Note: the PDK is modified. The flow below ran on IHP SG13G2 with a modified .lib file, in which the cells' delays, pin capacitances and power were randomly rescaled. The results are therefore not those of the original IHP SG13G2. The other PDK files (.lef, .gds, wire RC) are unchanged.

--- config.mk ---
export PLATFORM = ihp-sg13g2
export DESIGN_NAME = display_scan_mux
export DESIGN_NICKNAME = d
export VERILOG_FILES = /design/src/rtl/display_scan_mux_pkg.sv /design/src/rtl/display_scan_mux_scan_prescaler.sv /design/src/rtl/display_scan_mux.sv
export SDC_FILE = /design/constraint.sdc
export NUM_CORES = 1
export LEC_CHECK = 0
export ABC_AREA = 1
export ABC_CLOCK_PERIOD_IN_PS = 5200
export BUFFER_PORTS_ARGS = -buffer_cell sg13g2_buf_4
export CORE_AREA = 35 35 146 149
export CTS_CLUSTER_DIAMETER = 100
export DETAILED_ROUTE_END_ITERATION = 8
export DIE_AREA = 0 0 181 184
export LIB_FILES = /design/modified/sg13g2_stdcell_typ_1p20V_25C.lib
export PLACE_DENSITY = 0.72
export SYNTH_ARGS = -nofsm -noshare
export SYNTH_HDL_FRONTEND = slang
export SYNTH_SLANG_ARGS = --single-unit
--- constraint.sdc ---
create_clock -name clk -period 5.2 [get_ports clk]
set_input_delay 0.26 -clock clk [delete_from_list [all_inputs] [get_ports clk]]
set_output_delay 0.26 -clock clk [all_outputs]
set_load 0.02 [all_outputs]
--- src/rtl/display_scan_mux_pkg.sv ---
// Shared definitions for the display scan engine and the alarm-compare block.
// Digit vectors are sized for the largest supported display (8 digits).
package display_scan_mux_pkg;

    localparam int   BCD_W      = 4;
    localparam logic ANODE_OFF  = 1'b1;
    localparam int   MAX_DIGITS = 8;

    // Bit i set when digits i..num_digits-1 of snap are all zero; bit 0 never set.
    function automatic logic [MAX_DIGITS-1:0] lead_zero_mask(input logic [BCD_W*MAX_DIGITS-1:0] snap,
                                                             input int num_digits);
        logic [MAX_DIGITS-1:0] mask;
        logic                  all_zero;
        mask     = {MAX_DIGITS{1'b0}};
        all_zero = 1'b1;
        for (int i = MAX_DIGITS - 1; i >= 1; i--) begin
            if (i < num_digits) begin
                all_zero = all_zero & (snap[i*BCD_W +: BCD_W] == 4'h0);
                mask[i]  = all_zero;
            end else begin
                mask[i]  = 1'b0;
            end
        end
        return mask;
    endfunction

endpackage

--- src/rtl/display_scan_mux_scan_prescaler.sv ---
// Divide-by-DIV tick generator; counts only while i_en is high and
// flags the enabled cycle on which the count wraps.
module scan_prescaler #(
    parameter int DIV = 4
) (
    input  logic clk,
    input  logic reset,
    input  logic i_en,
    output logic o_tick
);

    localparam int             CNT_W = (DIV > 1) ? $clog2(DIV) : 1;
    localparam logic [CNT_W-1:0] LAST = CNT_W'(DIV - 1);

    logic [CNT_W-1:0] r_cnt;

    assign o_tick = i_en && (r_cnt == LAST);

    // Free-running modulo-DIV counter, advanced only when enabled.
    always_ff @(posedge clk) begin
        if (reset) begin
            r_cnt <= {CNT_W{1'b0}};
        end else if (i_en) begin
            if (r_cnt == LAST) begin
                r_cnt <= {CNT_W{1'b0}};
            end else begin
                r_cnt <= r_cnt + CNT_W'(1);
            end
        end
    end

endmodule

--- src/rtl/display_scan_mux.sv ---
// Time-multiplexed 7-segment scan engine: owns the refresh/blink timing,
// snapshots the BCD count once per frame and drives digit value and anodes.
module display_scan_mux
    import display_scan_mux_pkg::*;
#(
    parameter int NUM_DIGITS  = 6,
    parameter int REFRESH_DIV = 100000,
    parameter int BLINK_TICKS = 250,
    parameter int SEL_W       = $clog2(NUM_DIGITS)
) (
    input  logic                        clk,
    input  logic                        reset,
    input  logic [BCD_W*NUM_DIGITS-1:0] count,
    input  logic [NUM_DIGITS-1:0]       blank_mask,
    input  logic [NUM_DIGITS-1:0]       blink_mask,
    input  logic                        lz_suppress,
    output logic [SEL_W-1:0]            digit_sel,
    output logic [BCD_W-1:0]            digit_val,
    output logic                        digit_blank,
    output logic [NUM_DIGITS-1:0]       anode,
    output logic                        scan_tick
);

    localparam logic [SEL_W-1:0] LAST_IDX = SEL_W'(NUM_DIGITS - 1);

    logic                        w_tick;
    logic                        w_blink_wrap;
    logic [MAX_DIGITS-1:0]       w_lz_mask;
    logic                        w_blank;
    logic [BCD_W-1:0]            w_digit;
    logic [NUM_DIGITS-1:0]       w_anode_on;

    logic [SEL_W-1:0]            r_idx;
    logic [BCD_W*NUM_DIGITS-1:0] r_snap;
    logic                        r_phase;
    logic                        r_first;
    logic [SEL_W-1:0]            r_digit_sel;
    logic [BCD_W-1:0]            r_digit_val;
    logic                        r_digit_blank;
    logic [NUM_DIGITS-1:0]       r_anode;
    logic                        r_scan_tick;

    scan_prescaler #(.DIV(REFRESH_DIV)) u_refresh (
        .clk    (clk),
        .reset  (reset),
        .i_en   (1'b1),
        .o_tick (w_tick)
    );

    scan_prescaler #(.DIV(BLINK_TICKS)) u_blink (
        .clk    (clk),
        .reset  (reset),
        .i_en   (w_tick),
        .o_tick (w_blink_wrap)
    );

    // Scan state: digit index, frame snapshot (also on first cycle out of reset) and blink phase.
    always_ff @(posedge clk) begin
        if (reset) begin
            r_idx   <= {SEL_W{1'b0}};
            r_snap  <= {(BCD_W*NUM_DIGITS){1'b0}};
            r_phase <= 1'b0;
            r_first <= 1'b1;
        end else begin
            r_first <= 1'b0;
            if (w_tick) begin
                r_idx <= (r_idx == LAST_IDX) ? {SEL_W{1'b0}} : r_idx + SEL_W'(1);
            end
            if (r_first || (w_tick && (r_idx == LAST_IDX))) begin
                r_snap <= count;
            end
            if (w_blink_wrap) begin
                r_phase <= ~r_phase;
            end
        end
    end

    assign w_lz_mask  = lead_zero_mask(32'(r_snap), NUM_DIGITS);
    assign w_blank    = blank_mask[r_idx] | (blink_mask[r_idx] & r_phase) | (lz_suppress & w_lz_mask[r_idx]);
    assign w_digit    = r_snap[r_idx*BCD_W +: BCD_W];
    assign w_anode_on = ~(NUM_DIGITS'(1) << r_idx);

    // Registered display outputs, one cycle behind the scan state.
    always_ff @(posedge clk) begin
        if (reset) begin
            r_digit_sel   <= {SEL_W{1'b0}};
            r_digit_val   <= {BCD_W{1'b0}};
            r_digit_blank <= 1'b1;
            r_anode       <= {NUM_DIGITS{ANODE_OFF}};
            r_scan_tick   <= 1'b0;
        end else begin
            r_digit_sel   <= r_idx;
            r_digit_val   <= w_blank ? {BCD_W{1'b0}} : w_digit;
            r_digit_blank <= w_blank;
            r_anode       <= w_blank ? {NUM_DIGITS{ANODE_OFF}} : w_anode_on;
            r_scan_tick   <= w_tick;
        end
    end

    assign digit_sel   = r_digit_sel;
    assign digit_val   = r_digit_val;
    assign digit_blank = r_digit_blank;
    assign anode       = r_anode;
    assign scan_tick   = r_scan_tick;

endmodule

--- ihp-sg13g2_excerpts/config.mk ---
# From ihp-sg13g2/config.mk (excerpt)
# A value set with ?= is a default, which the design's own settings replace.
export DONT_USE_CELLS += \
sg13g2_lgcp_1 \
sg13g2_sighold \
sg13g2_slgcp_1 \
sg13g2_dfrbp_2
export IO_PLACER_V ?= Metal2
export IO_PLACER_H ?= Metal3
export CORE_MARGIN ?= 17.5
export PLACE_DENSITY ?= 0.65
export MIN_ROUTING_LAYER    ?= Metal2
export MAX_ROUTING_LAYER    ?= Metal5
--- ihp-sg13g2_excerpts/tech.lef ---
# From ihp-sg13g2/lef/sg13g2_tech.lef (excerpt)
LAYER Metal1
  TYPE ROUTING ;
  DIRECTION HORIZONTAL ;
  PITCH 0.42 ;
  WIDTH 0.16 ;
END Metal1
LAYER Metal2
  TYPE ROUTING ;
  DIRECTION VERTICAL ;
  PITCH 0.48 ;
  WIDTH 0.20 ;
END Metal2
LAYER Metal3
  TYPE ROUTING ;
  DIRECTION HORIZONTAL ;
  PITCH 0.42 ;
  WIDTH 0.20 ;
END Metal3
LAYER Metal4
  TYPE ROUTING ;
  DIRECTION VERTICAL ;
  PITCH 0.48 ;
  WIDTH 0.20 ;
END Metal4
LAYER Metal5
  TYPE ROUTING ;
  DIRECTION HORIZONTAL ;
  PITCH 0.42 ;
  WIDTH 0.20 ;
END Metal5
# From ihp-sg13g2/lef/sg13g2_stdcell.lef (excerpt)
SITE CoreSite
  CLASS CORE ;
  SIZE 0.48 BY 3.78 ;
END CoreSite
--- ihp-sg13g2_excerpts/setRC.tcl ---
# From ihp-sg13g2/setRC.tcl (excerpt)
# kohm/um and pF/um, for estimates until the routed wires are extracted.
set_layer_rc -layer Metal2 -resistance 2.53519E-03 -capacitance 1.69121E-04
set_layer_rc -layer Metal3 -resistance 1.54329E-03 -capacitance 1.82832E-04
set_layer_rc -layer Metal4 -resistance 6.31424E-04 -capacitance 1.66454E-04
set_layer_rc -layer Metal5 -resistance 6.84051E-04 -capacitance 8.57431E-05
set_wire_rc -signal -resistance 2.07259E-03 -capacitance 1.73072E-04
set_wire_rc -clock -resistance 2.48603E-03 -capacitance 1.44812E-04
--- ihp-sg13g2_excerpts/modified/cells.lib ---
/* Modified .lib (not the original IHP SG13G2 values) */
/* An excerpt, not the whole library; the values are the modified ones that the flow read. It holds,
   for a selection of cell families, the type with the most total area after synthesis (run 1). It
   also covers part of the worst setup path after synthesis (run 1). Delay tables are given for some
   arcs of that path, cut to the rows and columns near its slews and loads. Further tables are
   examples, with their first few index points only. Everything else is left out. */
/* /design/modified/sg13g2_stdcell_typ_1p20V_25C.lib (modified) */
library (sg13g2_stdcell_typ_1p20V_25C) {
  delay_model : table_lookup;
  capacitive_load_unit (1,pf);
  leakage_power_unit : "1pW";
  time_unit : "1ns";
  voltage_unit : "1V";
  nom_voltage : 1.2;
  power_lut_template (POWER_7x7ds1) {
    variable_1 : input_transition_time;
    variable_2 : total_output_net_capacitance;
  }
  lu_table_template (TIMING_DELAY_7x7ds1) {
    variable_1 : input_net_transition;
    variable_2 : total_output_net_capacitance;
  }
  power_lut_template (passive_POWER_7x1ds1) {
    variable_1 : input_transition_time;
  }
  cell (sg13g2_a21oi_1) {
    area : 9.072;
    cell_leakage_power : 155.689;
    pin (Y) {
      direction : "output";
      function : "!((A1*A2)+B1)";
      timing () {
        related_pin : "A1";
        timing_sense : negative_unate;
        timing_type : combinational;
        cell_rise (TIMING_DELAY_7x7ds1) {
          index_1 ("0.0186, 0.0966");
          index_2 ("0.001, 0.0234");
          values ( \
            "0.0778709, 0.296647", \
            "0.120595, 0.350529" \
          );
        }
      }
    }
    pin (A1) {
      direction : "input";
      capacitance : 0.0029235;
    }
    pin (A2) {
      direction : "input";
      capacitance : 0.00295801;
    }
    pin (B1) {
      direction : "input";
      capacitance : 0.00279194;
    }
  }
  cell (sg13g2_buf_1) {
    area : 7.2576;
    cell_leakage_power : 197.467;
    pin (X) {
      direction : "output";
      function : "A";
      timing () {
        related_pin : "A";
        timing_sense : positive_unate;
        timing_type : combinational;
        cell_rise (TIMING_DELAY_7x7ds1) {
          index_1 ("0.0186, 0.0966");
          index_2 ("0.001, 0.0234");
          values ( \
            "0.0521859, 0.121081", \
            "0.087123, 0.156689" \
          );
        }
      }
    }
    pin (A) {
      direction : "input";
      capacitance : 0.00294241;
    }
  }
  cell (sg13g2_dfrbpq_1) {
    area : 48.9888;
    cell_leakage_power : 1128.24;
    pin (Q) {
      direction : "output";
      function : "IQ";
      timing () {
        related_pin : "CLK";
        timing_sense : non_unate;
        timing_type : rising_edge;
        cell_rise (TIMING_DELAY_7x7ds1) {
          index_1 ("0.0186, 0.0966, 0.174");
          index_2 ("0.001, 0.0234");
          values ( \
            "0.143807, 0.203832", \
            "0.178372, 0.238926", \
            "0.201988, 0.26243" \
          );
        }
      }
    }
    pin (CLK) {
      direction : "input";
      capacitance : 0.00318513;
      internal_power () {
        rise_power (passive_POWER_7x1ds1) {
          index_1 ("0.0186, 0.0966, 0.174");
          values ( \
            "0.00607574, 0.00586328, 0.00587779" \
          );
        }
      }
    }
    pin (D) {
      direction : "input";
      capacitance : 0.00163256;
    }
    pin (RESET_B) {
      direction : "input";
      capacitance : 0.00584966;
    }
    ff (IQ,IQN) {
      clear : "RESET_B'";
      clocked_on : "CLK";
      next_state : "D";
    }
  }
  cell (sg13g2_inv_1) {
    area : 5.4432;
    cell_leakage_power : 105.215;
    pin (Y) {
      direction : "output";
      function : "!(A)";
      timing () {
        related_pin : "A";
        timing_sense : negative_unate;
        timing_type : combinational;
        cell_rise (TIMING_DELAY_7x7ds1) {
          index_1 ("0.0966, 0.174");
          index_2 ("0.001, 0.0234");
          values ( \
            "0.0601484, 0.192342", \
            "0.0746835, 0.243155" \
          );
        }
      }
      internal_power () {
        related_pin : "A";
        rise_power (POWER_7x7ds1) {
          index_1 ("0.0186, 0.0966, 0.174");
          index_2 ("0.001, 0.0234");
          values ( \
            "0.00144245, 0.0018549", \
            "0.00144202, 0.00162531", \
            "0.00161633, 0.00157239" \
          );
        }
      }
    }
    pin (A) {
      direction : "input";
      capacitance : 0.00295347;
    }
  }
  cell (sg13g2_nand2_1) {
    area : 7.2576;
    cell_leakage_power : 121.056;
    pin (Y) {
      direction : "output";
      function : "!(A*B)";
    }
    pin (A) {
      direction : "input";
      capacitance : 0.00352083;
    }
    pin (B) {
      direction : "input";
      capacitance : 0.00363331;
    }
  }
  cell (sg13g2_nand2_2) {
    area : 10.8864;
    pin (Y) {
      direction : "output";
      function : "!(A*B)";
      timing () {
        related_pin : "B";
        timing_sense : negative_unate;
        timing_type : combinational;
        cell_fall (TIMING_DELAY_7x7ds1) {
          index_1 ("0.0186, 0.0966");
          index_2 ("0.001, 0.0468");
          values ( \
            "0.0553407, 0.219755", \
            "0.0946366, 0.280752" \
          );
        }
      }
    }
    pin (A) {
      direction : "input";
      capacitance : 0.00682178;
    }
    pin (B) {
      direction : "input";
      capacitance : 0.00697002;
    }
  }
  cell (sg13g2_nor2_1) {
    area : 7.2576;
    cell_leakage_power : 210.626;
    pin (Y) {
      direction : "output";
      function : "!(A+B)";
      internal_power () {
        related_pin : "B";
        rise_power (POWER_7x7ds1) {
          index_1 ("0.0186, 0.0966, 0.174");
          index_2 ("0.001, 0.0234, 0.039");
          values ( \
            "0.00184645, 0.0021918, 0.00219388", \
            "0.00177749, 0.00198243, 0.00201179", \
            "0.00190487, 0.00196415, 0.00197988" \
          );
        }
      }
    }
    pin (A) {
      direction : "input";
      capacitance : 0.00361841;
    }
    pin (B) {
      direction : "input";
      capacitance : 0.00347368;
    }
  }
  cell (sg13g2_nor3_1) {
    area : 9.072;
    pin (Y) {
      direction : "output";
      function : "!(A+B+C)";
      timing () {
        related_pin : "C";
        timing_sense : negative_unate;
        timing_type : combinational;
        cell_rise (TIMING_DELAY_7x7ds1) {
          index_1 ("0.0186, 0.0966, 0.174");
          index_2 ("0.001, 0.0234");
          values ( \
            "0.0527712, 0.245667", \
            "0.0767309, 0.273907", \
            "0.0925418, 0.303021" \
          );
        }
      }
    }
    pin (A) {
      direction : "input";
      capacitance : 0.00358307;
    }
    pin (B) {
      direction : "input";
      capacitance : 0.00359649;
    }
    pin (C) {
      direction : "input";
      capacitance : 0.00344952;
    }
  }
  cell (sg13g2_nor4_2) {
    area : 21.7728;
    pin (Y) {
      direction : "output";
      function : "!(A+B+C+D)";
      timing () {
        related_pin : "D";
        timing_sense : negative_unate;
        timing_type : combinational;
        cell_rise (TIMING_DELAY_7x7ds1) {
          index_1 ("0.0966, 0.174, 0.3294");
          index_2 ("0.001, 0.0468");
          values ( \
            "0.0830757, 0.35091", \
            "0.100234, 0.377123", \
            "0.124233, 0.432374" \
          );
        }
      }
    }
    pin (A) {
      direction : "input";
      capacitance : 0.00685307;
    }
    pin (B) {
      direction : "input";
      capacitance : 0.00680342;
    }
    pin (C) {
      direction : "input";
      capacitance : 0.00674975;
    }
    pin (D) {
      direction : "input";
      capacitance : 0.00658542;
    }
  }
  cell (sg13g2_o21ai_1) {
    area : 9.072;
    cell_leakage_power : 154.501;
    pin (Y) {
      direction : "output";
      function : "!((A1+A2)*B1)";
      timing () {
        related_pin : "A1";
        timing_sense : negative_unate;
        timing_type : combinational;
        cell_rise (TIMING_DELAY_7x7ds1) {
          index_1 ("0.0186, 0.0966");
          index_2 ("0.001, 0.0234, 0.039");
          values ( \
            "0.0808782, 0.270589, 0.400491", \
            "0.115371, 0.309799, 0.440043" \
          );
        }
      }
    }
    pin (A1) {
      direction : "input";
      capacitance : 0.00465274;
    }
    pin (A2) {
      direction : "input";
      capacitance : 0.00461003;
    }
    pin (B1) {
      direction : "input";
      capacitance : 0.00442929;
    }
  }
  cell (sg13g2_or4_1) {
    area : 14.5152;
    cell_leakage_power : 191.128;
    pin (X) {
      direction : "output";
      function : "(A+B+C+D)";
      timing () {
        related_pin : "A";
        timing_sense : positive_unate;
        timing_type : combinational;
        cell_rise (TIMING_DELAY_7x7ds1) {
          index_1 ("0.0186, 0.0966, 0.174");
          index_2 ("0.001, 0.0234");
          values ( \
            "0.071603, 0.145422", \
            "0.117268, 0.190925", \
            "0.148823, 0.223789" \
          );
        }
      }
    }
    pin (A) {
      direction : "input";
      capacitance : 0.00344184;
    }
    pin (B) {
      direction : "input";
      capacitance : 0.00332121;
    }
    pin (C) {
      direction : "input";
      capacitance : 0.00327764;
    }
    pin (D) {
      direction : "input";
      capacitance : 0.00316845;
    }
  }
  cell (sg13g2_tiehi) {
    area : 7.2576;
    cell_leakage_power : 92.3251;
    pin (L_HI) {
      direction : "output";
      function : "1";
    }
  }
}
# results with the modified .lib
# The excerpt's cells in the synthesized netlist (run 1)
[synth_cells_by_type]
columns = ["lib_cell", "n", "area_um2"]
rows = [
  ["dfrbpq_1", 69, 3380.2],
  ["nor2_1", 119, 863.7],
  ["nor3_1", 56, 508.0],
  ["inv_1", 55, 299.4],
  ["a21oi_1", 15, 136.1],
  ["nor4_2", 5, 108.9],
  ["nand2_1", 10, 72.6],
  ["buf_1", 8, 58.1],
  ["nand2_2", 5, 54.4],
  ["or4_1", 1, 14.5],
  ["o21ai_1", 1, 9.1],
  ["tiehi", 1, 7.3],
  ["other types (12)", 44, 467.8],
  ["total", 389, 5980.0],
]

# Cell delays on the worst setup path before layout (run 1)
# OpenSTA, ideal clock, no wires.
[synth_launch]
kind = "register -> register"
launch_clock_arrival_ns = 0.0000
[synth_path_arcs]
columns = ["lib_cell", "pins", "edges", "input_transition_ns", "fanout", "load_cap_pF", "arc_delay_ns"]
rows = [
  ["dfrbpq_1", "CLK -> Q", "rise -> rise", 0.0000, 3, 0.0144, 0.1714],
  ["nand2_2", "B -> Y", "rise -> fall", 0.0631, 4, 0.0160, 0.1357],
  ["nor4_2", "D -> Y", "fall -> rise", 0.1048, 4, 0.0200, 0.1963],
  ["nand2_2", "A -> Y", "rise -> fall", 0.2220, 3, 0.0126, 0.1741],
  ["nor4_2", "D -> Y", "fall -> rise", 0.1342, 3, 0.0140, 0.1689],
  ["nand2_2", "A -> Y", "rise -> fall", 0.1802, 3, 0.0126, 0.1625],
  ["nor4_2", "D -> Y", "fall -> rise", 0.1243, 3, 0.0140, 0.1664],
  ["nand2_2", "A -> Y", "rise -> fall", 0.1791, 3, 0.0096, 0.1458],
  ["inv_1", "A -> Y", "fall -> rise", 0.1099, 2, 0.0071, 0.1004],
  ["nor2_1", "B -> Y", "rise -> fall", 0.0810, 1, 0.0034, 0.0446],
  ["nor3_1", "C -> Y", "fall -> rise", 0.0290, 1, 0.0016, 0.0613],
]
[synth_path_end]
arrival_time_ns = 1.5274
required_ns = 5.0791
path_slack_ns = 3.5516

# results with the modified .lib
==> metrics.md, run 1 <==
| Metric | Value |
|---|---|
| Root Buffer Master | buf_4 |
| Multiplexer area fraction after synthesis | 0% |
| Htree depth | 4 |
| Gr usage total | just under 5% |
| Final worst-path cycle share | roughly 41% |
| GR Util Metal3 | approximately 8.3% |
| Worst reg-to-reg setup slack | just over 3 ns |
| Port Buf Inserts | 53 |
| Flop pwr share | between 40% and 50% |
| Worst skew pair latency | 0.40 ns |
| Post-synth top area cell | dfrbpq_1 |
| Hold path depth | 2 |
| Setup CP Type | reg2reg |
| Vias in the first global route | between 2,000 and 3,000 |
| Largest net degree at the start of global routing | 17 |
| Top-area cell type share of the netlist area | between 50% and 60% |
| Row cnt | 29 |
| Area of the multi-input gates | between 0.002 and 0.0025 mm^2 |
| Diode count | 0 |
| Post-CTS setup buffers | 0 |
| CTS tree | done |
| Core Util, Final | 64.0% |
| Worst-path clk slew | 0.04 ns |
| Total Wirelength | between 10 and 15 mm |
| Synth cell types | 24 |
| Placed Cells | about 520 |
| Period minus WS final | between 2 and 2.5 ns |
| First-pass GRT wire length | 18.3 mm |
| Netlist Area Pre-Place | between 0.005 and 0.006 mm^2 |
| CP arrival | about 2.4 ns |
| Failing checks | max-fanout violations |
| Average cell area after synthesis | 15.4 um^2 |
| Worst Setup End Kind | flop |
| Synth warn | 1 |
| Routability cong. | about 0.55 |
| Internal power | roughly 630 uW |
| Area Overhead vs Synth | 30.0% |
| Vias/cell | between 5 and 6 |
| CP startpoint kind | flop |
| Filler cells | between 600 and 700 |
| Pre-Repair DR Iteration Count | 5 |
| Slowest stage cell, crit path | nand4_1 |
| Clock sink count | ~70 |
| Area of the core | about 0.012 mm^2 |
| Gr busiest metal | Metal2 |
| Fraction of layout instances using a drive strength above 1 | 17.8% |
| Die Width | 181 um |
| Most frequent cells in the layout | 119 x nor2_1, 69 x dfrbpq_1, 69 x tiehi |
| Fmax | around 0.47 GHz |
| CTS buffer count | 17 |
| Psw | around 210 uW |
| Final worst setup slack | roughly 3.1 ns |
| Synth top area cells | dfrbpq_1 57%, nor2_1 14%, nor3_1 8.5% |
| Place WS | just over 3 ns |
| Largest family of logic cells by synthesized area | simple AND/OR/NAND/NOR gates |
| Initial drt markers | 100 |
| Synth Instances | 389 |
| Fin nets | 574 |
| Net Sw Frac | between 20 and 25% |
| Sequential cell area fraction in the yosys report | between 50% and 60% |
| Leakage | 0.545 uW |
| Peak supply drop | 1140 uV |
| Pwr Total | approximately 840 uW |
| Overflow after GRT | 0 |
| Clk network pwr share | 45.1% |
| Crit-path max cell delay | between 0.3 and 0.4 ns |
| Worst Hold Endpoint | r_idx[2] |
| Final setup viols | 0 |
| Pwr dens | ~110 mW/mm^2 |
| Combinational share of power | 6.2% |
| Status | complete, but fails checks |
| Tap cell count | 0 |
| WP data required | 5.49 ns |
| Unrepaired setup endpoints after global routing | false |
| Cts hold-fix bufs | 0 |
| Post-CTS Resized | 0 |
| Clock tree buffer depth | 2 |
| Vias post-DR | roughly 2,800 |
| HPWL Detailed | ~9.4 mm |
| Flops & latches, synth | slightly below 70 |
| Worst-case clock skew | ~0.0066 ns |
| Max-fanout violation count | 1 |
| Grt Metal4 use | less than 1% |
| Compound-Gate Fraction of Synth Area | under 10% |
| CP top delay family | simple AND/OR/NAND/NOR gates |
| Antenna violations before repair | 0 |
| Slew @ Worst Pin | slightly above 0.4 ns |
| Die height | 184 um |
| Metal2 GRT Util | 11.3% |
| Setup TNS Final | 0 ns |
| Worst reg2reg path depth | 12 |
| Routed wire length per instance | approximately 21 um |
| Buffer and inverter count on the worst path | 5 |
| HP Class | in2reg |
| Detail Route Antenna Nets | 0 |
| Register area | 0.00338 mm^2 |
| Die area | 0.0333 mm^2 |
| Commonest non-fill, non-tap cell in the layout | nor2_1 |
| Worst slew margin | 83.9% |
| Max-Cap Viols | 0 |
| FF-to-FF Start | u_refresh.r_cnt[9] |
| Post-synthesis xor/xnor area fraction | 0% |
| Drt drc | 0 |
| Fin cells | between 500 and 600 |
| Post-synthesis simple-gate area fraction | 31.8% |
| Number of I/O pins | between 50 and 60 |
| Crit Path Max Fanout | 8 |
| Cell-by-cell trace of the critical path | inv_1, nor4_1, nand4_1, nor2_2, inv_2, nor2_1, nor2_1, buf_1, buf_1, buf_1, nor2_1, nor3_1 |
| Final Max Tran Viols | 0 |
| Number of cells on the critical path | 12 |
| Hold path startpoint | reset |
| Final Hold Viols | 0 |
| Initial Util | about 50% |
| FF-to-FF End | r_snap[14] |
[state kept, by name, indices dropped and copies added, names as in the netlist]
register         cells
digit_blank          1
r_phase              1
anode                6
r_first              1
u_blink.r_cnt        8
scan_tick            1
r_snap              24
digit_val            4
u_refresh.r_cnt     17
r_idx                3
digit_sel            3
[cell usage after synthesis]
| cell type | n |
|---|---|
| o21ai_1 | 1 |
| inv_2 | 2 |
| nand3_1 | 4 |
| nand4_1 | 1 |
| nand2b_2 | 1 |
| nand2_1 | 10 |
| a221oi_1 | 4 |
| nor2_2 | 1 |
| dfrbpq_1 | 69 |
| nand2_2 | 5 |
| tiehi | 1 |
| or4_1 | 1 |
| inv_4 | 1 |
| nor2_1 | 119 |
| nor2b_1 | 7 |
| inv_1 | 55 |
| buf_2 | 2 |
| a22oi_1 | 8 |
| nor2b_2 | 1 |
| nor3_1 | 56 |
| buf_1 | 8 |
| nor4_1 | 12 |
| a21oi_1 | 15 |
| nor4_2 | 5 |
[how the worst max path moves through the flow]
| stage | end | from |
|---|---|---|
| finish | r_snap[14] | u_refresh.r_cnt[9] |
| detailed placement | r_snap[6] | u_refresh.r_cnt[10] |
| CTS | r_snap[6] | u_refresh.r_cnt[10] |
| global route | r_snap[6] | u_refresh.r_cnt[9] |
| floorplan | u_refresh.r_cnt[14] | u_refresh.r_cnt[0] |
| global placement | r_snap[13] | u_refresh.r_cnt[9] |
[power by group through the flow]
stage / logic, uW / clock network (uW) / registers [uW]
2_1_floorplan: 28.3 / 0 / 410
3_3_place_gp: 50.4 / 0 / 412
3_5_place_dp: 51.0 / 0 / 412
4_1_cts: 51.2 / 388 / 408
5_1_grt: 58.3 / 413 / 409
6_report: 51.8 / 378 / 408
[area by class of cell]
type                       count  share of cell area, %
clock buffer                  28                   6.32
timing repair buffer          69                   11.4
multi-input combinational    251                   28.2
sequential                    69                   43.5
inverter                      58                   4.18
tie                           69                   6.44
[routing by layer]
layer,routed length [um],vias up,part of all wire (%)
Metal4,204,5,1.8
Metal5,57,-,0.50
Metal2,5740,1202,50
Metal3,5410,50,47
Metal1,-,1555,-
[stage by stage]
step | hold slack (ns) | area (um^2)
final | 0.0330 | 7770
after detailed placement | 0.263 | 7280
after global placement | 0.262 | 7280
after floorplan | 0.248 | 6470
after global routing | 0.0000989 | 7770
after CTS | 0.0191 | 7770
[logic make-up after synthesis]
family / Yosys count
AOI/OAI and AO/OA: 28
and+or+nand+nor: 223
DFF: 69
other: 1
buffers and inverters: 68
Note: power is estimated with default switching activity, not from simulation.
==> inputs of run 2 (changes only) <==
--- a/config.mk
+++ b/config.mk
@@ -6,14 +6,14 @@
 export NUM_CORES = 1
 export LEC_CHECK = 0
 export ABC_AREA = 1
-export ABC_CLOCK_PERIOD_IN_PS = 5200
+export ABC_CLOCK_PERIOD_IN_PS = 1700
 export BUFFER_PORTS_ARGS = -buffer_cell sg13g2_buf_4
 export CORE_AREA = 35 35 146 149
 export CTS_CLUSTER_DIAMETER = 100
 export DETAILED_ROUTE_END_ITERATION = 8
 export DIE_AREA = 0 0 181 184
 export LIB_FILES = /design/modified/sg13g2_stdcell_typ_1p20V_25C.lib
-export PLACE_DENSITY = 0.72
+export PLACE_DENSITY = 0.75
 export SYNTH_ARGS = -nofsm -noshare
 export SYNTH_HDL_FRONTEND = slang
 export SYNTH_SLANG_ARGS = --single-unit
==> constraint.sdc (replaced) <==
create_clock -name clk -period 1.7 [get_ports clk]
set_input_delay 0.085 -clock clk [delete_from_list [all_inputs] [get_ports clk]]
set_output_delay 0.085 -clock clk [all_outputs]
set_load 0.02 [all_outputs]
# results with the modified .lib
==> run 2 against run 1 <==
Effect of this change:
- the flow still finishes with violations (max-fanout violations)
- worst setup slack worse by 3.1 ns
- count of clock-buffer cells in the layout stayed put
- clock skew is 0.0025 ns lower
- routed wire length is 10% higher
- critical path depth is 3 lower
- via count is 8.6% higher
- critical path type unchanged
==> metrics.md, run 2 (synthesis gave the netlist of run 1 again) <==
| Metric | Value |
|---|---|
| Pwr Total | approximately 2600 uW |
| Slowest stage cell, crit path | nor4_2 |
| Dpl cell area | between 0.007 and 0.008 mm^2 |
| Metal4 wire len | between 400 and 500 um |
| CP arrival | just under 2 ns |
| Worst reg-to-reg setup slack | between 0.02 and 0.025 ns |
| Overflow after GRT | 0 |
| Max-Cap Viols | 0 |
| Top reg by flops | r_snap |
| HP Class | in2reg |
| Final worst setup slack | around 0.021 ns |
| Worst skew pair latency | roughly 0.40 ns |
| Diode count | 0 |
| Worst-path clk slew | around 0.040 ns |
| Buffer and inverter count on the worst path | 0 |
| Die Width | between 150 and 200 um |
| Area Overhead vs Synth | 43.7% |
| Pre-Repair DR Iteration Count | 4 |
| FF-to-FF End | u_refresh.r_cnt[16] |
| Port Buf Inserts | 53 |
| Place WS | -0.0587 ns |
| Cell-by-cell trace of the critical path | nand2_2, nor4_2, nand2_2, nor4_2, nand2_2, nor4_2, nand2_2, nor4_1, nor3_2 |
| Final setup viols | 0 |
| Pwr dens | approximately 300 mW/mm^2 |
| Area of the core | 0.0122 mm^2 |
| Fmax | 0.596 GHz |
| Initial Util | between 40 and 50% |
| Wire length on Metal2 | around 6.6 mm |
| Row cnt | 29 |
| Failing checks | max-fanout violations |
| Fraction of layout instances using a drive strength above 1 | roughly 23% |
| Routed wire length per instance | approximately 21 um |
| Crit Path Max Fanout | 3 |
| Worst reg2reg path depth | 9 |
| Fin cells | 598 |
| CTS buffer count | 17 |
| Max-fanout violation count | 1 |
| First-pass GRT wire length | 19.5 mm |
| CP dominant cell by count | nand2_2 |
| Crit-path max cell delay | approximately 0.19 ns |
| Root Buffer Master | buf_4 |
| Slew @ Worst Pin | 0.254 ns |
| CP startpoint kind | flop |
| Final worst-path cycle share | 98.8% |
| Peak supply drop | about 4900 uV |
| Design area | around 0.0086 mm^2 |
| Number of I/O pins | 54 |
| Status | complete, but fails checks |
| CP top delay family | simple AND/OR/NAND/NOR gates |
| Vias/cell | about 5.1 |
| FF-to-FF Start | u_refresh.r_cnt[0] |
| Period minus WS final | between 1.5 and 2 ns |
| Tap cell count | 0 |
| Hold path startpoint | blank_mask[5] |
| Final Max Tran Viols | 0 |
| Total Wirelength | approximately 13 mm |
| Detail Route Antenna Nets | 0 |
| WP data required | 1.98 ns |
| Clock sink count | roughly 70 |
| Most frequent cells in the layout | 115 x nor2_1, 69 x tiehi, 66 x dfrbpq_1 |
| Antenna violations before repair | 0 |
| Routability cong. | 0.543 |
| Commonest non-fill, non-tap cell in the layout | nor2_1 |
| Drt drc | 0 |
| Largest net degree at the start of global routing | 17 |
| Vias post-DR | 3,053 |
| Fin nets | roughly 630 |
| Gr usage total | under 10% |
| HPWL Detailed | 9.69 mm |
| Initial drt markers | 128 |
| Htree depth | 4 |
| Worst Setup End Kind | flop |
| Final Hold Viols | 0 |
| Placed Cells | about 540 |
| Vias in the first global route | between 3,000 and 4,000 |
| Unrepaired setup endpoints after global routing | true |
| Leakage | ~0.5 uW |
| CTS tree | done |
| Worst slew margin | approximately 90% |
| Worst-case clock skew | between 0.004 and 0.005 ns |
| WHS | around 0.22 ns |
| Max FFs per register | 24 |
| Die area | about 0.033 mm^2 |
| WL Metal3 | between 5 and 6 mm |
| Hold path depth | 6 |
| Clock tree buffer depth | 2 |
| Die height | ~180 um |
| Top flop regs | r_snap x24, u_refresh.r_cnt x17, u_blink.r_cnt x8 |
| Setup CP Type | reg2reg |
| Worst Hold Endpoint | digit_blank |
[run 2: cell count changes in the layout (fill, tap and decap cells not counted), sizes merged]
cell and delta:
buf +29, dlygate4sd3 +25
[run 2: stage by stage]
step           util (%)  TNS (ns)
2_1_floorplan         -         0
3_3_place_gp       61.5         0
3_5_place_dp       61.5   -0.0962
4_1_cts            69.3         0
5_1_grt            70.7    -0.262
6_report           70.7         0
[run 2: worst max path at each step]
stage,start,end,cells after the start
after floorplan,u_refresh.r_cnt[0],u_refresh.r_cnt[14],10
after global placement,u_refresh.r_cnt[9],u_blink.r_cnt[6],10
after detailed placement,u_refresh.r_cnt[9],u_blink.r_cnt[6],10
after CTS,r_idx[0],digit_val[0],10
after global routing,u_refresh.r_cnt[0],u_refresh.r_cnt[16],9
final,u_refresh.r_cnt[0],u_refresh.r_cnt[16],9
[run 2: metal layers]
layer   global-route usage [%]  vias to the layer above  part of all wire (%)
Metal4                   0.119                        0                   3.7
Metal3                    8.10                       66                    44
Metal2                    12.7                     1321                    53
Metal1                       -                     1666                     -
Metal5                       0                        -                     0
[run 2: area by class of cell]
class                   instances  area [um^2]
clock buffers                  28          492
repair buffers                123         1570
multi-input cells             251         2310
inverters                      58          339
flip-flops and latches         69         3390
tie cells                      69          501
fillers                       559         3560
[run 2: timing repair]
item                                   in CTS  in global routing
setup buffers                               1                  7
endpoints found under the hold margin      29                  0
pin swaps                                   2                  4
resized for setup                           4                 32
setup endpoints to repair                   8                 42
hold buffers                               25                  0
[run 2: tightest hold or removal path: stages]
cell and delay (ns):
buf_4 0.07, a21oi_1 0.06, nor2_1 0.08, nor4_2 0.06, nand2b_2 0.06, buf_2 0.13
[run 2: power by group]
group / internal (uW) / total [uW] / switching, uW
Sequential: 1220 / 1250 / 25.1
Clock: 638 / 1160 / 519
Combinational: 96.3 / 204 / 107
==> inputs of run 3 (changes only) <==
--- a/config.mk
+++ b/config.mk
@@ -7,7 +7,7 @@
 export LEC_CHECK = 0
 export ABC_AREA = 1
 export ABC_CLOCK_PERIOD_IN_PS = 1700
-export BUFFER_PORTS_ARGS = -buffer_cell sg13g2_buf_4
+export BUFFER_PORTS_ARGS = -buffer_cell sg13g2_buf_2
 export CORE_AREA = 35 35 146 149
 export CTS_CLUSTER_DIAMETER = 100
 export DETAILED_ROUTE_END_ITERATION = 8
==> constraint.sdc (replaced) <==
create_clock -name clk -period 1.7 [get_ports clk]
set_input_delay 0.255 -clock clk [delete_from_list [all_inputs] [get_ports clk]]
set_output_delay 0.255 -clock clk [all_outputs]
set_load 0.02 [all_outputs]
# results with the modified .lib
==> run 3 against run 2 <==
Effect of this change:
- the run still ends with max-fanout violations unresolved
- sequential power about the same
- total power decreased by 1.6%
- die area stayed put
- register-to-register slack hardly changed
- critical path depth rose by 2
- count of clock-buffer cells in the layout unchanged
- non-clock buffer count fell by 21
- fmax up 0.88%
- first-iteration DRC count is 14% lower
- largest power group unchanged
==> metrics.md, run 3 (synthesis gave the netlist of run 1 again) <==
| Metric | Value |
|---|---|
| Status | complete, but fails checks |
| Failing checks | max-fanout violations |
| CP startpoint | u_refresh.r_cnt[2] |
| Worst Hold Endpoint | r_snap[20] |
| Top reg by flops | r_snap |
| Internal power | approximately 1900 uW |
| CTS tree | done |
| Pre-Repair DR Iteration Count | 4 |
| Cell-by-cell trace of the critical path | inv_4, nor4_2, nand2_2, nor4_2, nand2_2, nor4_2, nand2_2, buf_1, nor2_2, nor2_1, nor3_2 |
| Leakage | 0.524 uW |
| Root Buffer Master | buf_4 |
| FF-to-FF End | u_refresh.r_cnt[15] |
| Max-Cap Viols | 0 |
| Unrepaired setup endpoints after global routing | true |
| Final setup viols | 0 |
| Worst Setup End Kind | flop |
| Routed wire length per instance | 20.7 um |
| Clock tree buffer depth | 2 |
| Worst-path clk slew | about 0.04 ns |
| Period minus WS final | 1.66 ns |
| Final worst-path cycle share | about 98% |
| Initial drt markers | 110 |
| Hold path startpoint | count[20] |
| Most frequent cells in the layout | 116 x nor2_1, 70 x buf_2, 69 x tiehi |
| Final Max Tran Viols | 0 |
| Initial Util | 49.2% |
| CP startpoint kind | flop |
| Fmax | approximately 0.60 GHz |
| Fin nets | 607 |
| Worst reg2reg path depth | 11 |
| FF-to-FF Start | u_refresh.r_cnt[2] |
| Drt drc | 0 |
| CP arrival | slightly below 2 ns |
| Overflow after GRT | 0 |
| Worst-case clock skew | about 0.0080 ns |
| Slew @ Worst Pin | between 0.2 and 0.3 ns |
| First-pass GRT wire length | ~19 mm |
| Clock sink count | just under 70 |
| Pwr Total | roughly 2600 uW |
| Pwr dens | 324 mW/mm^2 |
| CTS buffer count | 17 |
| Number of I/O pins | 54 |
| Net Sw Frac | approximately 25% |
| CP top delay family | simple AND/OR/NAND/NOR gates |
| Top flop regs | r_snap x24, u_refresh.r_cnt x17, u_blink.r_cnt x8 |
| Row cnt | 29 |
| Largest net degree at the start of global routing | 17 |
| Fraction of layout instances using a drive strength above 1 | 23.2% |
| Crit Path Max Fanout | 3 |
| HPWL Detailed | about 9.4 mm |
| Vias post-DR | slightly below 3,000 |
| Flop pwr share | 48.6% |
| Routability cong. | between 0.5 and 0.6 |
| Filler cells | around 630 |
| Setup CP Type | reg2reg |
| WP data required | between 1.5 and 2 ns |
| Final Hold Viols | 0 |
| Die height | approximately 180 um |
| Dpl cell area | between 0.007 and 0.008 mm^2 |
| Clk network pwr share | roughly 45% |
| Vias/cell | slightly above 5 |
| HP Class | in2reg |
| Antenna violations before repair | 0 |
| Commonest non-fill, non-tap cell in the layout | nor2_1 |
| Die Width | 181 um |
| Worst reg-to-reg setup slack | approximately 0.036 ns |
| Detail Route Antenna Nets | 0 |
| Area of the core | around 0.012 mm^2 |
| Diode count | 0 |
| Hold path depth | 3 |
| Psw | about 650 uW |
| Htree depth | 4 |
| Port Buf Inserts | 53 |
| Combinational share of power | about 6.1% |
| Die area | approximately 0.033 mm^2 |
| Design area | just under 0.008 mm^2 |
| Worst slew margin | between 80% and 90% |
| Vias in the first global route | approximately 3,000 |
| Gr usage total | between 4 and 5% |
| Slowest stage cell, crit path | nor4_2 |
| Total Wirelength | 11.9 mm |
| Peak supply drop | between 5000 and 6000 uV |
| Max-fanout violation count | 1 |
| Tap cell count | 0 |
| Area Overhead vs Synth | 32.7% |
| Worst skew pair latency | 0.40 ns |
| Max FFs per register | 24 |
| Crit-path max cell delay | 0.20 ns |
| Buffer and inverter count on the worst path | 2 |
[run 3: cell count changes in the layout (fill, tap and decap cells not counted), moves of 2 or more]
cell	previous run	this run
buf_4	56	4
buf_2	19	70
dlygate4sd3_1	25	1
buf_1	33	37
nand2_1	6	9
nand2_2	9	6
inv_1	49	47
inv_2	7	9
[run 3: power groups by stage]
stage	Sequential (uW)	Combinational [uW]	Clock [uW]
detailed placement	1260	145	0
finish	1250	157	1160
global route	1250	177	1260
floorplan	1250	86.5	0
CTS	1250	148	1190
global placement	1260	141	0
[run 3: how the worst max path moves through the flow]
stage,endpoint,depth (start not counted),slack [ns]
finish,u_refresh.r_cnt[15],11,0.04
global route,u_refresh.r_cnt[15],11,-0.11
CTS,u_refresh.r_cnt[16],10,-0.02
detailed placement,digit_val[3],10,-0.03
global placement,digit_val[0],10,0.03
floorplan,u_refresh.r_cnt[14],10,0.05
[run 3: stage by stage]
stage / utilization [%] / hold WS (ns) / setup slack, ns / setup TNS, ns / instances
6_report: 65.3 / 0.0484 / 0.0357 / 0 / 577
5_1_grt: 65.3 / 0.0206 / -0.113 / -0.419 / 577
4_1_cts: 64.0 / 0.0306 / -0.0208 / -0.0515 / 570
3_5_place_dp: 59.1 / 0.268 / -0.0267 / -0.0856 / 536
3_3_place_gp: 59.0 / 0.260 / 0.0259 / 0 / 535
2_1_floorplan: - / 0.248 / 0.0517 / 0 / 457
[run 3: final cells by class]
type                       instances  area, um^2  share of cell area [%]
sequential                        69        3390                    42.7
tie                               69         501                    6.31
multi-input combinational        251        2300                    29.0
inverter                          58         343                    4.32
clock buffer                      28         492                    6.20
timing repair buffer             102         911                    11.5
[run 3: timing repair]
item,4_1_cts,5_1_grt
gates cloned,0,0
setup buffers,5,7
pin swaps,9,16
setup endpoints to repair,13,58
hold buffers,1,0
resized for setup,10,23
endpoints found under the hold margin,1,0
[run 3: worst min-delay path: stages]
cell and delay, ns:
buf_2 0.06, nor2_1 0.06, nor3_1 0.04
[run 3: per-layer routing]
metal | vias to the layer above | track usage, % | wire length [um]
Metal3 | 54 | 8.31 | 5390
Metal1 | 1626 | - | -
Metal2 | 1303 | 11.5 | 6290
Metal5 | - | 0 | 17
Metal4 | 2 | 0.132 | 245
